[config.mk]
export PLATFORM = asap7
export DESIGN_NAME = perceptron_train_ctrl
export DESIGN_NICKNAME = d
export VERILOG_FILES = /design/src/rtl/perceptron_train_pkg.sv /design/src/rtl/perceptron_sample_seq.sv /design/src/rtl/perceptron_train_ctrl.sv
export SDC_FILE = /design/constraint.sdc
export NUM_CORES = 1
export LEC_CHECK = 0
export ABC_AREA = 0
export ABC_CLOCK_PERIOD_IN_PS = 710
export BUFFER_PORTS_ARGS = -buffer_cell BUFx2_ASAP7_75t_R
export CORE_MARGIN = 1
export CORE_UTILIZATION = 59
export CORNER = WC
export CTS_BUF_LIST = BUFx4_ASAP7_75t_R
export DETAILED_ROUTE_END_ITERATION = 10
export PLACE_DENSITY = 0.95
export SYNTH_ARGS = -nofsm -noshare
export SYNTH_HDL_FRONTEND = slang
export SYNTH_SLANG_ARGS = --single-unit
[constraint.sdc]
# times in ps, capacitances in fF
create_clock -name Clk -period 710 [get_ports Clk]
set_input_delay 0 -clock Clk [delete_from_list [all_inputs] [get_ports Clk]]
set_output_delay 0 -clock Clk [all_outputs]
set_load 2 [all_outputs]
[src/rtl/perceptron_train_pkg.sv]
// rtl/perceptron_train_pkg.sv - state encoding and datapath select codes for the perceptron training controller
package perceptron_train_pkg;

  typedef enum logic [3:0] {
    IDLE,
    FETCH,
    LOAD,
    EVAL,
    UPD_W1,
    UPD_W2,
    UPD_B,
    NEXT,
    CHECK,
    FINISH
  } state_t;

  localparam logic [1:0] SEL_W1 = 2'b00;
  localparam logic [1:0] SEL_W2 = 2'b01;
  localparam logic [1:0] SEL_B  = 2'b10;

endpackage

[src/rtl/perceptron_sample_seq.sv]
// rtl/perceptron_sample_seq.sv - sample address counter with wrap flag and saturating epoch counter with limit compare
module perceptron_sample_seq
  import perceptron_train_pkg::*;
#(
  parameter int N_SAMPLES  = 4,
  parameter int ADDR_W     = 8,
  parameter int MAX_EPOCHS = 16,
  parameter int EPOCH_W    = 8
) (
  input  logic               Clk,
  input  logic               Rst,
  input  logic               i_addr_clr,
  input  logic               i_addr_step,
  input  logic               i_epoch_clr,
  input  logic               i_epoch_inc,
  output logic [ADDR_W-1:0]  o_mem_addr,
  output logic               o_addr_last,
  output logic [EPOCH_W-1:0] o_epoch_cnt,
  output logic               o_epoch_limit
);

  logic [ADDR_W-1:0]  r_addr;
  logic [EPOCH_W-1:0] r_epoch;

  assign o_mem_addr    = r_addr;
  assign o_epoch_cnt   = r_epoch;
  assign o_addr_last   = (r_addr == ADDR_W'(N_SAMPLES - 1));
  // True when the epoch now being closed is the last one allowed
  assign o_epoch_limit = ((32'(r_epoch) + 32'd1) == 32'(MAX_EPOCHS));

  always_ff @(posedge Clk) begin
    if (Rst || i_addr_clr) begin
      r_addr <= '0;
    end else if (i_addr_step) begin
      r_addr <= o_addr_last ? '0 : r_addr + 1'b1;
    end
  end

  always_ff @(posedge Clk) begin
    if (Rst || i_epoch_clr) begin
      r_epoch <= '0;
    end else if (i_epoch_inc && (r_epoch != '1)) begin
      r_epoch <= r_epoch + 1'b1;
    end
  end

endmodule

[src/rtl/perceptron_train_ctrl.sv]
// rtl/perceptron_train_ctrl.sv - control FSM sequencing fetch/evaluate/update epochs of the perceptron datapath
// Optional per-epoch mismatch counter on o_err_cnt is built only when PERCEPTRON_ERR_COUNT_EN is defined.
module perceptron_train_ctrl
  import perceptron_train_pkg::*;
#(
  parameter int N_SAMPLES  = 4,
  parameter int ADDR_W     = 8,
  parameter int MAX_EPOCHS = 16,
  parameter int EPOCH_W    = 8
) (
  input  logic               Clk,
  input  logic               Rst,
  input  logic               i_start,
  input  logic               i_ttoy_flag,
  output logic [ADDR_W-1:0]  o_mem_addr,
  output logic               o_mem_rd,
  output logic               o_enx1,
  output logic               o_enx2,
  output logic               o_ent,
  output logic               o_enw1,
  output logic               o_enw2,
  output logic               o_enb,
  output logic [1:0]         o_sel,
  output logic [1:0]         o_dsel,
  output logic               o_finish_flag,
  output logic               o_busy,
  output logic               o_done,
  output logic               o_converged,
  output logic [EPOCH_W-1:0] o_epoch_cnt,
  output logic [ADDR_W-1:0]  o_err_cnt
);

  state_t r_state, w_next;
  logic   r_upd_seen, r_done, r_converged;
  logic   w_run_start, w_addr_step, w_epoch_inc, w_addr_last, w_epoch_limit;
  logic   w_mismatch, w_epoch_again, w_to_finish;

  perceptron_sample_seq #(
    .N_SAMPLES (N_SAMPLES),
    .ADDR_W    (ADDR_W),
    .MAX_EPOCHS(MAX_EPOCHS),
    .EPOCH_W   (EPOCH_W)
  ) u_seq (
    .Clk          (Clk),
    .Rst          (Rst),
    .i_addr_clr   (w_run_start),
    .i_addr_step  (w_addr_step),
    .i_epoch_clr  (w_run_start),
    .i_epoch_inc  (w_epoch_inc),
    .o_mem_addr   (o_mem_addr),
    .o_addr_last  (w_addr_last),
    .o_epoch_cnt  (o_epoch_cnt),
    .o_epoch_limit(w_epoch_limit)
  );

  always_ff @(posedge Clk) begin
    if (Rst) r_state <= IDLE;
    else     r_state <= w_next;
  end

  always_comb begin
    w_next      = r_state;
    w_run_start = 1'b0;
    w_addr_step = 1'b0;
    w_epoch_inc = 1'b0;
    o_mem_rd    = 1'b0;
    o_enx1      = 1'b0;
    o_enx2      = 1'b0;
    o_ent       = 1'b0;
    o_enw1      = 1'b0;
    o_enw2      = 1'b0;
    o_enb       = 1'b0;
    o_sel       = SEL_W1;
    o_dsel      = SEL_W1;
    case (r_state)
      IDLE, FINISH: begin
        if (i_start) begin
          w_run_start = 1'b1;
          w_next      = FETCH;
        end
      end
      FETCH: begin
        o_mem_rd = 1'b1;
        w_next   = LOAD;
      end
      LOAD: begin
        o_enx1 = 1'b1;
        o_enx2 = 1'b1;
        o_ent  = 1'b1;
        w_next = EVAL;
      end
      EVAL:   w_next = i_ttoy_flag ? NEXT : UPD_W1;
      UPD_W1: begin
        o_sel  = SEL_W1;
        o_dsel = SEL_W1;
        o_enw1 = 1'b1;
        w_next = UPD_W2;
      end
      UPD_W2: begin
        o_sel  = SEL_W2;
        o_dsel = SEL_W2;
        o_enw2 = 1'b1;
        w_next = UPD_B;
      end
      UPD_B: begin
        o_sel  = SEL_B;
        o_dsel = SEL_B;
        o_enb  = 1'b1;
        w_next = NEXT;
      end
      NEXT: begin
        w_addr_step = 1'b1;
        w_next      = w_addr_last ? CHECK : FETCH;
      end
      CHECK: begin
        w_epoch_inc = 1'b1;
        w_next      = (!r_upd_seen || w_epoch_limit) ? FINISH : FETCH;
      end
      default: w_next = IDLE;
    endcase
  end

  assign w_mismatch    = (r_state == EVAL) && !i_ttoy_flag;
  assign w_epoch_again = (r_state == CHECK) && (w_next == FETCH);
  assign w_to_finish   = (r_state == CHECK) && (w_next == FINISH);

  always_ff @(posedge Clk) begin
    if (Rst) begin
      r_upd_seen  <= 1'b0;
      r_converged <= 1'b0;
      r_done      <= 1'b0;
    end else begin
      r_done <= w_to_finish;
      if (w_run_start || w_epoch_again) r_upd_seen <= 1'b0;
      else if (w_mismatch)              r_upd_seen <= 1'b1;
      if (w_run_start)      r_converged <= 1'b0;
      else if (w_to_finish) r_converged <= !r_upd_seen;
    end
  end

  assign o_finish_flag = (r_state == FINISH);
  assign o_busy        = (r_state != IDLE) && (r_state != FINISH);
  assign o_done        = r_done;
  assign o_converged   = r_converged;

`ifdef PERCEPTRON_ERR_COUNT_EN
  logic [ADDR_W-1:0] r_err_cnt;

  // Cleared only when another epoch follows, so FINISH keeps the final epoch's count
  always_ff @(posedge Clk) begin
    if (Rst || w_run_start || w_epoch_again) begin
      r_err_cnt <= '0;
    end else if (w_mismatch && (r_err_cnt != '1)) begin
      r_err_cnt <= r_err_cnt + 1'b1;
    end
  end

  assign o_err_cnt = r_err_cnt;
`else
  assign o_err_cnt = '0;
`endif

endmodule

# [Word-level counts from Yosys, hierarchy flattened]
# Index checks and enable logic that the tools add are counted.
[op_classes] n_eq_ne=15 addsub=3 n_reduce_logical=15 n_mux=16
[op_table] op="$pmux 4 s9" count=1
[op_table] op="$eq 32x5->1 const B" count=1
[op_table] op="$add 8x1->8 const B" count=2
[op_table] op="$eq 4x3->1 const B" count=4
[op_table] op="$eq 4x4->1 const B" count=3
[op_table] op="$mux 4" count=3
[op_table] op="$add 8x1->9 const B" count=1
[op_table] op="$mux 1" count=9
[op_table] op="$eq 4x1->1 const B" count=2
[op_table] op="$eq 4x2->1 const B" count=2
[op_table] op="$eq 8x2->1 const B" count=1
[op_table] op="$mux 8" count=1
[op_table] op="$ne 8x8->1 const B" count=1
[op_table] op="$reduce_or 2->1" count=3
[op_table] op="$logic_and 1x1->1" count=5
[op_table] op="$logic_not 4->1" count=1
[op_table] op="$ne 4x4->1 const B" count=1
[op_table] op="$pmux 2 s2" count=1
[op_table] op="$reduce_bool 4->1" count=1
[op_table] op="$logic_or 1x1->1" count=3
[op_table] op="$logic_not 1->1" count=2
[op_table] op="$mux 2" count=1
[totals] word_cells=55 input_bits=4 regBits=23 out_inout_bits=39

# [Longest topological paths before layout]
# Gate-level depths: netlist (run 1).
[depth] ltp_word=9 ltp_mapped=7

# [Cells and area by module]
# A second synthesis (run 1) with hierarchy kept.
[hier_totals] hier_cells=173 hier_area_um2=19.727
[modules_own_cells] mod="perceptron_sample_seq" area_per_inst_um2=11.751 n_inst=1 cells_per_inst=98
[modules_own_cells] mod="perceptron_train_ctrl" area_per_inst_um2=7.975 n_inst=1 cells_per_inst=75

# [Least setup slack after synthesis (run 1)]
# Ideal clock, no wire load.
[synth_timing] path_type="register to register" from="reg r_state[0]" to="reg u_seq.r_epoch[6] (netlist: u_seq.o_epoch_cnt[6])" slack_ps=340.4 path_stages_with_launch=7 t_arrival_ps=361.7 path_buffers=2 required_time_ps=702.1 cell_sequence="DFFHQNx1 > INVx1 > OR3x1 > BUFx6f > OR4x1 > OA211x2 > BUFx6f"
[synth_between] elab_chain_cells=4
[synth_rtl] item="start: declaration" line="perceptron_train_ctrl.sv:33" source="state_t r_state, w_next;"
[synth_rtl] item="start signal: assignment" line="perceptron_train_ctrl.sv:58" source="else r_state <= w_next;"
[synth_rtl] item="$eq 4x4->1 / $logic_not 4->1 (equally long branches)" line="perceptron_train_ctrl.sv:75" source="case (r_state)"
[synth_rtl] item="$reduce_or 2->1" line="perceptron_train_ctrl.sv:75"
[synth_rtl] item="$mux 1" line="perceptron_train_ctrl.sv:75"
[synth_rtl] item="$logic_or 1x1->1" line="perceptron_sample_seq.sv:40" source="if (Rst || i_epoch_clr) begin"
[synth_rtl] item="end signal: assignment" line="perceptron_sample_seq.sv:43" source="r_epoch <= r_epoch + 1'b1;"
[synth_rtl] item="end: declaration" line="perceptron_sample_seq.sv:23" source="logic [EPOCH_W-1:0] r_epoch;"
# Several ways; a longest one is shown, not always the timed one.
# A chain may end at the register's enable or synchronous reset.

# [Worst setup path in the final report (run 1)]
# Same ends and word-level chain as after synthesis.

==> impl_results.md, run 1 <==
* Status: finished, violations left
* Failing checks: hold timing
* WHS at -0.147 ps
* P_leak at 0.312 uW
* Critical path fanouts, max at 15
* Final #Nets at 201
* Yosys Warn Count at 1
* Post-Synthesis Cell Area at 20.4 um^2
* Post-CTS sizing at 0
* Post-DRT Antenna Nets at 0
* Vias at 1489
* CP Launch Type: flip-flop
* Total GRT Usage at 7.13%
* Req. time, crit path at 783 ps
* Wirelength per Cell at 1.48 um
* Final Util at 68.0%
* Final setup fails at 0
* Count leader, synth: INVx1
* Pwr Total at 61.3 uW
* Kind of critical path: reg2reg
* Fmax at 2320 MHz
* Setup tns final at 0 ps
* Asr flop ratio synth at 0%
* DR pass1 iterations at 2
* CTS tree: done
* Final WL at 352 um
* RSZ-0062 raised after global routing: false
* Synth area leaders: DFFHQNx1 33%, BUFx2 7.2%, INVx1 5.4%
* M4 routed WL at 42 um
* VDD IR max at 2110 uV
* M2 WL at 132 um
* Clk Latency, worst-skew pair at 75 ps
* Max-slew headroom at 49.9%
* Clock root cell: BUFx4
* Filler Cell Count at 184
* Pwr Density at 2730 mW/mm^2
* Die area at 62.0 um^2
* Layout cell share with drive strength beyond 1 at 36.2%
* Top_reg_cell synth: DFFHQNx1
* Crit. End Element: flip-flop
* Place WS at 286 ps
* Total CTS buffers at 3
* I/O pins at 43
* Port bufs at 34
* Die X at 7.88 um
* H-tree levels at 1
* Number of DRC markers in iteration 0 at 22
* Vias in the first global route at 1389
* Routability Congestion at 0.487
* Area leader, netlist: DFFHQNx1
* Remaining global-route overflow at 0
* Layout area overhead at 10.5%
* Clock sink count at 23
* Largest net degree at the start of global routing at 16
* Yosys reg bits at 23
* Die Height at 7.88 um
* Inst Count DP at 231
* Finished Layout Cells at 238
* Synth top area share at 32.9%
* CP arrival at 504 ps
* M3 WL at 163 um
* Worst hold path type: in2reg
* Starting Density at 61.6%
* Drt via density at 6.26
* Post-synthesis sequential area ratio at 32.9%
* Minimum clock period at 431 ps
* Cells after Synth at 176
* Hold-fix buffers, CTS at 3
* Worst reg-to-reg setup slack at 279 ps
* Final period utilization at 60.7%
* Max clock buf depth at 2
* Final Hold Fails at 1
* Post-CTS Setup Inserts at 0
* Core area at 33.1 um^2
* Max Slew Vio Count at 0
* Unique cell type count in the Yosys netlist at 27
* PnR worst setup slack at 279 ps
* First-pass GRT wire length at 577 um
* Worst-Margin Slew at 160 ps
* Avg Cell Area, Syn at 0.116 um^2
* Final Skew at 3.62 ps
* Drt drc at 0
* # rows at 21
* Detailed Place HPWL at 282 um
* Reg clk slew, reported paths at 37 ps
* Max_cap viols at 0
* Synth top cells by count: 25 x INVx1, 23 x DFFHQNx1, 20 x BUFx2
* Antenna cells at 0
[layout by cell type (no fill, tap or decap), types with 9 or more instances in the layout]
| cell type | instances |
|---|---|
| NAND2x1 | 9 |
| BUFx2 | 37 |
| INVx1 | 25 |
| DFFHQNx1 | 23 |
| AND3x1 | 9 |
| OAI21x1 | 9 |
| AND4x1 | 9 |
| OR3x1 | 9 |
[area by class of cell]
cell class / instances / area [um^2] / area share [%]
tie: 8 / 0.350 / 1.56
clock buffer: 4 / 0.408 / 1.81
inverter: 25 / 1.09 / 4.86
timing repair buffer: 37 / 2.70 / 12.0
sequential: 23 / 6.71 / 29.8
multi-input combinational: 99 / 10.0 / 44.5
tap: 42 / 1.22 / 5.44
[layer usage]
| metal | GRT usage [%] | vias to the layer above | share of wire, % |
|---|---|---|---|
| M7 | 0 | - | 0 |
| M6 | 0 | 0 | 0 |
| M5 | 2.38 | 0 | 4.0 |
| M4 | 3.26 | 25 | 12 |
| M3 | 13.4 | 99 | 46 |
| M2 | 16.2 | 760 | 38 |
| M1 | - | 605 | - |
[cell families (layout without fill, tap and decap cells)]
logic type	after synthesis	in the layout	synth area share, %
DFF	23	23	32.9
xor gates and xnor gates	3	3	2.43
buffers and inverters	53	66	17.7
and+or+nand+nor	65	65	29.8
other	1	8	0.215
AOI/OAI and AO/OA	31	31	16.9
[power breakdown]
group	internal, uW	total [uW]	switching [uW]
clock network	7.94	16.7	8.79
registers	31.0	33.0	1.95
logic	5.21	11.5	6.08
[critical path, stage by stage (launching register included)]
cell	delay, ps
DFFHQNx1	148
INVx1	63
OR3x1	88
OR4x1	75
OA211x2	52
[flip-flops by register name, summed over array words and instances (netlist names)]
register and count:
r_state 4, u_seq.o_mem_addr 8, r_upd_seen 1, o_converged 1, u_seq.o_epoch_cnt 8, o_done 1
[per-stage QoR]
stage / hold slack, ps / cell area [um^2]
floorplan: 30.8 / 20.7
global placement: 62.5 / 21.9
detailed placement: 64.0 / 21.9
CTS: 0.698 / 22.5
global route: 1.11 / 22.5
finish: -0.147 / 22.5
[path summary, 6_finish.rpt]
kind / start / to / cells past startpoint
setup / recovery: r_state[0]$_SDFF_PP0_ / u_seq.o_epoch_cnt[6]$_SDFFE_PP0P_ / 4
hold / removal: i_start / r_state[3]$_SDFF_PP0_ / 4
setup reg to reg: r_state[0]$_SDFF_PP0_ / u_seq.o_epoch_cnt[6]$_SDFFE_PP0P_ / 4
hold reg to reg: u_seq.o_epoch_cnt[7]$_SDFFE_PP0P_ / u_seq.o_epoch_cnt[7]$_SDFFE_PP0P_ / 1
Note: power is estimated with default switching activity, not from simulation.
==> run 2: changes to the inputs <==
ABC_CLOCK_PERIOD_IN_PS = 384   (was 710)
CORE_UTILIZATION = 49   (was 59)
PLACE_DENSITY = 0.89   (was 0.95)
clock period = 384 ps   (was 710 ps; I/O delays follow)
==> impl_results.md, run 2 (same netlist as run 1, synthesis figures left out) <==
* Vias at 1598 (was 1489)
* CP arrival at 422 ps (was 504 ps)
* Worst hold path type: in2reg (unchanged)
* Req. time, crit path at 442 ps (was 783 ps)
* Fmax at 2750 MHz (was 2320 MHz)
* H-tree levels at 1 (unchanged)
* Crit. End Element: flip-flop (unchanged)
* Final #Nets at 219 (was 201)
* Worst-Margin Slew at 88.1 ps (was 160 ps)
* DP Area at 23.2 um^2 (was 21.9 um^2)
* Routability Congestion at 0.475 (was 0.487)
* Post-CTS sizing at 0 (unchanged)
* Setup tns final at 0 ps (unchanged)
* Max Slew Vio Count at 0 (unchanged)
* WHS at 3.35 ps (was -0.147 ps)
* Starting Density at 51.5% (was 61.6%)
* M3 WL at 175 um (was 163 um)
* Max-slew headroom at 72.5% (was 49.9%)
* RSZ-0062 raised after global routing: false (unchanged)
* Port bufs at 34 (unchanged)
* Post-DRT Antenna Nets at 0 (unchanged)
* VDD IR max at 1780 uV (was 2110 uV)
* Number of DRC markers in iteration 0 at 62 (was 22)
* M2 WL at 138 um (was 132 um)
* Commonest non-fill, non-tap cell in the layout: BUFx2 (unchanged)
* DR pass1 iterations at 4 (was 2)
* Inst Count DP at 252 (was 231)
* PnR worst setup slack at 20.0 ps (was 279 ps)
* Layout area overhead at 17.5% (was 10.5%)
* Kind of critical path: reg2reg (unchanged)
* Clk Latency, worst-skew pair at 76 ps (was 75 ps)
* I/O pins at 43 (unchanged)
* Status: completed (was finished, violations left)
* Largest net degree at the start of global routing at 16 (unchanged)
* Core area at 39.6 um^2 (was 33.1 um^2)
* Most frequent cells in the layout: 55 x BUFx2, 25 x INVx1, 23 x DFFHQNx1 (was 37 x BUFx2, 25 x INVx1, 23 x DFFHQNx1)
* Die Height at 8.45 um (was 7.88 um)
* Clock sink count at 23 (unchanged)
* Minimum clock period at 364 ps (was 431 ps)
* Die X at 8.45 um (was 7.88 um)
* M4 routed WL at 48 um (was 42 um)
* Max clock buf depth at 2 (unchanged)
* Critical path fanouts, max at 6 (was 15)
* Filler Cell Count at 206 (was 184)
* Wirelength per Cell at 1.47 um (was 1.48 um)
* # rows at 23 (was 21)
* Place WS at 23.9 ps (was 286 ps)
* Remaining global-route overflow at 0 (unchanged)
* Post-CTS Setup Inserts at 0 (unchanged)
* Final Skew at 3.71 ps (was 3.62 ps)
* Total CTS buffers at 3 (unchanged)
* P_leak at 0.337 uW (was 0.312 uW)
* Detailed Place HPWL at 301 um (was 282 um)
* Antenna cells at 0 (unchanged)
* Die area at 71.4 um^2 (was 62.0 um^2)
* Final period utilization at 94.8% (was 60.7%)
* Max_cap viols at 0 (unchanged)
* Total GRT Usage at 6.89% (was 7.13%)
* Layout cell share with drive strength beyond 1 at 41.6% (was 36.2%)
* First-pass GRT wire length at 633 um (was 577 um)
* Finished Layout Cells at 260 (was 238)
* Drt via density at 6.15 (was 6.26)
* Reg clk slew, reported paths at 36 ps (was 37 ps)
* Vias in the first global route at 1491 (was 1389)
* CTS tree: done (unchanged)
* Pwr Density at 4830 mW/mm^2 (was 2730 mW/mm^2)
* Final Hold Fails at 0 (was 1)
* CP Launch Type: flip-flop (unchanged)
* Final WL at 381 um (was 352 um)
* Drt drc at 0 (unchanged)
* Design area at 23.9 um^2 (was 22.5 um^2)
* Clock root cell: BUFx4 (unchanged)
* Final setup fails at 0 (unchanged)
[run 2: cell count changes in the layout (fill, tap and decap cells not counted), sizes merged]
cell | previous run | this run
BUF | 41 | 59
[run 2: power by group]
part | internal (uW) | total [uW] | switching (uW)
logic | 11.2 | 25.9 | 14.4
clock network | 14.7 | 31.1 | 16.4
registers | 57.4 | 58.6 | 1.20
total | 83.3 | 116 | 32.0
[run 2: per-stage QoR]
stage	util, %	total power, uW
floorplan	-	83.3
global placement	58.7	85.9
detailed placement	58.7	86.0
global route	60.5	118
CTS	60.5	115
finish	60.5	116
[run 2: worst paths after layout]
path	from	end	slack (ps)	depth (start not counted)
max	u_seq.o_mem_addr[3]$_SDFFE_PP0P_	u_seq.o_mem_addr[7]$_SDFFE_PP0P_	20	4
min	i_ttoy_flag	r_upd_seen$_SDFFE_PP0P_	3	5
max reg2reg	u_seq.o_mem_addr[3]$_SDFFE_PP0P_	u_seq.o_mem_addr[7]$_SDFFE_PP0P_	20	4
min reg2reg	u_seq.o_epoch_cnt[7]$_SDFFE_PP0P_	u_seq.o_epoch_cnt[7]$_SDFFE_PP0P_	92	1
[run 2: area by class of cell]
| type | instances | area, um^2 | share of cell area [%] |
|---|---|---|---|
| clock buffer | 4 | 0.408 | 1.71 |
| inverter | 25 | 1.09 | 4.57 |
| multi-input combinational | 99 | 10.0 | 41.9 |
| sequential | 23 | 6.71 | 28.0 |
| tap | 46 | 1.34 | 5.61 |
| tie | 8 | 0.350 | 1.46 |
| timing repair buffer | 55 | 4.01 | 16.8 |
[run 2: metal layers]
metal  global-route usage [%]  part of all wire, %  vias to the layer above
M1                          -                    -                      642
M3                       12.6                   46                      107
M2                       15.5                   36                      825
M7                          0                    0                        -
M5                       3.47                  4.7                        0
M4                       2.34                   13                       24
M6                          0                    0                        0
[run 2: what timing repair did]
action / CTS / global route
hold buffers: 4 / 0
setup endpoints to repair: 0 / 0
hold endpoints to repair: 6 / 0
[run 2: worst max-delay path: stages, from the launching register on]
cell	delay [ps]
DFFHQNx1	85
OR4x1	70
OR5x1	110
OR3x1	61
AOI21x1	20
==> run 3: changes to the inputs <==
RECOVER_POWER = 50   (was default)
==> impl_results.md, run 3 (same netlist as run 1, synthesis figures left out) <==
* Status: completed (unchanged)
* DR pass1 iterations at 3 (was 4)
* # rows at 23 (unchanged)
* Fmax at 2760 MHz (was 2750 MHz)
* Final Skew at 3.59 ps (was 3.71 ps)
* Total GRT Usage at 6.89% (unchanged)
* Worst-Margin Slew at 88.7 ps (was 88.1 ps)
* Register area at 6.71 um^2 (unchanged)
* Number of DRC markers in iteration 0 at 64 (was 62)
* Critical-path top delay cell: OR5x1 (unchanged)
* Final #Nets at 219 (unchanged)
* First-pass GRT wire length at 633 um (unchanged)
* Drt drc at 0 (unchanged)
* Final period utilization at 94.5% (was 94.8%)
* Post-CTS Setup Inserts at 0 (unchanged)
* CP Launch Type: flip-flop (unchanged)
* Finished Layout Cells at 260 (unchanged)
* Commonest non-fill, non-tap cell in the layout: BUFx2 (unchanged)
* Max_cap viols at 0 (unchanged)
* Die area at 71.4 um^2 (unchanged)
* CP arrival at 421 ps (was 422 ps)
* Pwr Total at 115 uW (was 116 uW)
* Post-DRT Antenna Nets at 0 (unchanged)
* Max Slew Vio Count at 0 (unchanged)
* Max clock buf depth at 2 (unchanged)
* Port bufs at 34 (unchanged)
* Req. time, crit path at 442 ps (about the same)
* Setup tns final at 0 ps (unchanged)
* Layout cell share with drive strength beyond 1 at 41.1% (was 41.6%)
* H-tree levels at 1 (unchanged)
* Worst reg-to-reg path cell count at 4 (unchanged)
* Clock sink count at 23 (unchanged)
* WHS Endpoint: r_upd_seen$_SDFFE_PP0P_ (unchanged)
* Worst R2R End: u_seq.o_mem_addr[7]$_SDFFE_PP0P_ (unchanged)
* Most frequent cells in the layout: 55 x BUFx2, 25 x INVx1, 23 x DFFHQNx1, 10 x NAND2x1 (was 55 x BUFx2, 25 x INVx1, 23 x DFFHQNx1)
* Critical path fanouts, max at 6 (unchanged)
* Crit. End Element: flip-flop (unchanged)
* Antenna cells at 0 (unchanged)
* Largest net degree at the start of global routing at 16 (unchanged)
* Worst hold path type: in2reg (unchanged)
* Final WL at 378 um (was 381 um)
* Hold Startpoint: i_ttoy_flag (unchanged)
* Die Height at 8.45 um (unchanged)
* Final Hold Fails at 0 (unchanged)
* DP Area at 23.2 um^2 (unchanged)
* Remaining global-route overflow at 0 (unchanged)
* Kind of critical path: reg2reg (unchanged)
* Max-slew headroom at 72.3% (was 72.5%)
* Reg-to-Reg Start: u_seq.o_mem_addr[3]$_SDFFE_PP0P_ (unchanged)
* RSZ-0062 raised after global routing: false (unchanged)
* Hold Path Stages at 5 (unchanged)
* Clock root cell: BUFx4 (unchanged)
* Minimum clock period at 363 ps (was 364 ps)
* Worst path cell trace: OR4x1 -> OR5x1 -> OR3x1 -> AOI21x1 (unchanged)
* Core area at 39.6 um^2 (unchanged)
* Routability Congestion at 0.475 (unchanged)
* P_leak at 0.336 uW (was 0.337 uW)
* Total CTS buffers at 3 (unchanged)
* VDD IR max at 1780 uV (about the same)
* CP max stage delay at 110 ps (about the same)
* Die X at 8.45 um (unchanged)
* Final Util at 60.3% (was 60.5%)
* Vias in the first global route at 1491 (unchanged)
* Drt via density at 6.08 (was 6.15)
* Worst Path Buf+Inv at 0 (unchanged)
* Layout area overhead at 17.2% (was 17.5%)
* Reg clk slew, reported paths at 36 ps (about the same)
* Area taken by multi-input logic gates at 9.96 um^2 (was 10.0 um^2)
* Vias at 1582 (was 1598)
* I/O pins at 43 (unchanged)
* Final setup fails at 0 (unchanged)
* Starting Density at 51.5% (unchanged)
* Filler Cell Count at 207 (was 206)
* CTS tree: done (unchanged)
* Inst Count DP at 252 (unchanged)
* Detailed Place HPWL at 301 um (unchanged)
* Design area at 23.9 um^2 (about the same)
* CP delay by family, top: simple AND/OR/NAND/NOR gates (unchanged)
* Wirelength per Cell at 1.45 um (was 1.47 um)
* Pwr Density at 4830 mW/mm^2 (about the same)
* Worst reg-to-reg setup slack at 21 ps (was 20 ps)
* Critical Path Stages at 4 (unchanged)
* Clk Latency, worst-skew pair at 76 ps (about the same)
## run 3: cell types whose count changed in the layout (fill, tap and decap cells not counted)
cell     delta
NAND2x1     +1
NAND2x2     -1
## run 3: area by class of cell
| cell class | count | share of cell area, % |
|---|---|---|
| clock buffer | 4 | 1.71 |
| tap | 46 | 5.62 |
| timing repair buffer | 55 | 16.8 |
| sequential | 23 | 28.1 |
| tie | 8 | 1.47 |
| multi-input combinational | 99 | 41.7 |
| inverter | 25 | 4.58 |
## run 3: what timing repair did
action,4_1_cts,5_1_grt
endpoints found under the hold margin,6,0
hold buffers,4,0
gates resized for setup,0,0
setup endpoints to repair,0,0
## run 3: tightest hold or removal path, stage by stage
cell	delay [ps]
BUFx2	19
BUFx2	25
OR4x1	24
NAND2x1	12
AND3x1	24
## run 3: metal layers
layer,share of wire [%],wire length [um],vias up,track usage (%)
M7,0,0,-,0
M6,0,0,0,0
M5,5.3,20,0,3.47
M4,12,47,24,2.34
M3,45,170,102,12.6
M2,37,140,815,15.5
M1,-,-,641,-
## run 3: worst max path at each step
| stage | end | from |
|---|---|---|
| final | u_seq.o_mem_addr[7]$_SDFFE_PP0P_ | u_seq.o_mem_addr[3]$_SDFFE_PP0P_ |
| after global routing | u_seq.o_mem_addr[7]$_SDFFE_PP0P_ | u_seq.o_mem_addr[2]$_SDFFE_PP0P_ |
| after CTS | u_seq.o_mem_addr[7]$_SDFFE_PP0P_ | u_seq.o_mem_addr[3]$_SDFFE_PP0P_ |
| after detailed placement | u_seq.o_mem_addr[7]$_SDFFE_PP0P_ | u_seq.o_mem_addr[3]$_SDFFE_PP0P_ |
| after global placement | u_seq.o_mem_addr[7]$_SDFFE_PP0P_ | u_seq.o_mem_addr[3]$_SDFFE_PP0P_ |
| after floorplan | u_seq.o_epoch_cnt[6]$_SDFFE_PP0P_ | r_state[0]$_SDFF_PP0_ |
## run 3: stage by stage
stage	setup WS, ps	hold slack (ps)
floorplan	14.4	30.8
global placement	31.6	62.4
detailed placement	23.9	62.4
CTS	22.4	4.84
global route	12.0	7.27
finish	21.1	3.81
## run 3: report_power, final
part / internal, uW / switching [uW] / total [uW]
combinational: 11.0 / 14.2 / 25.5
clock: 14.7 / 16.4 / 31.1
sequential: 57.4 / 1.19 / 58.6
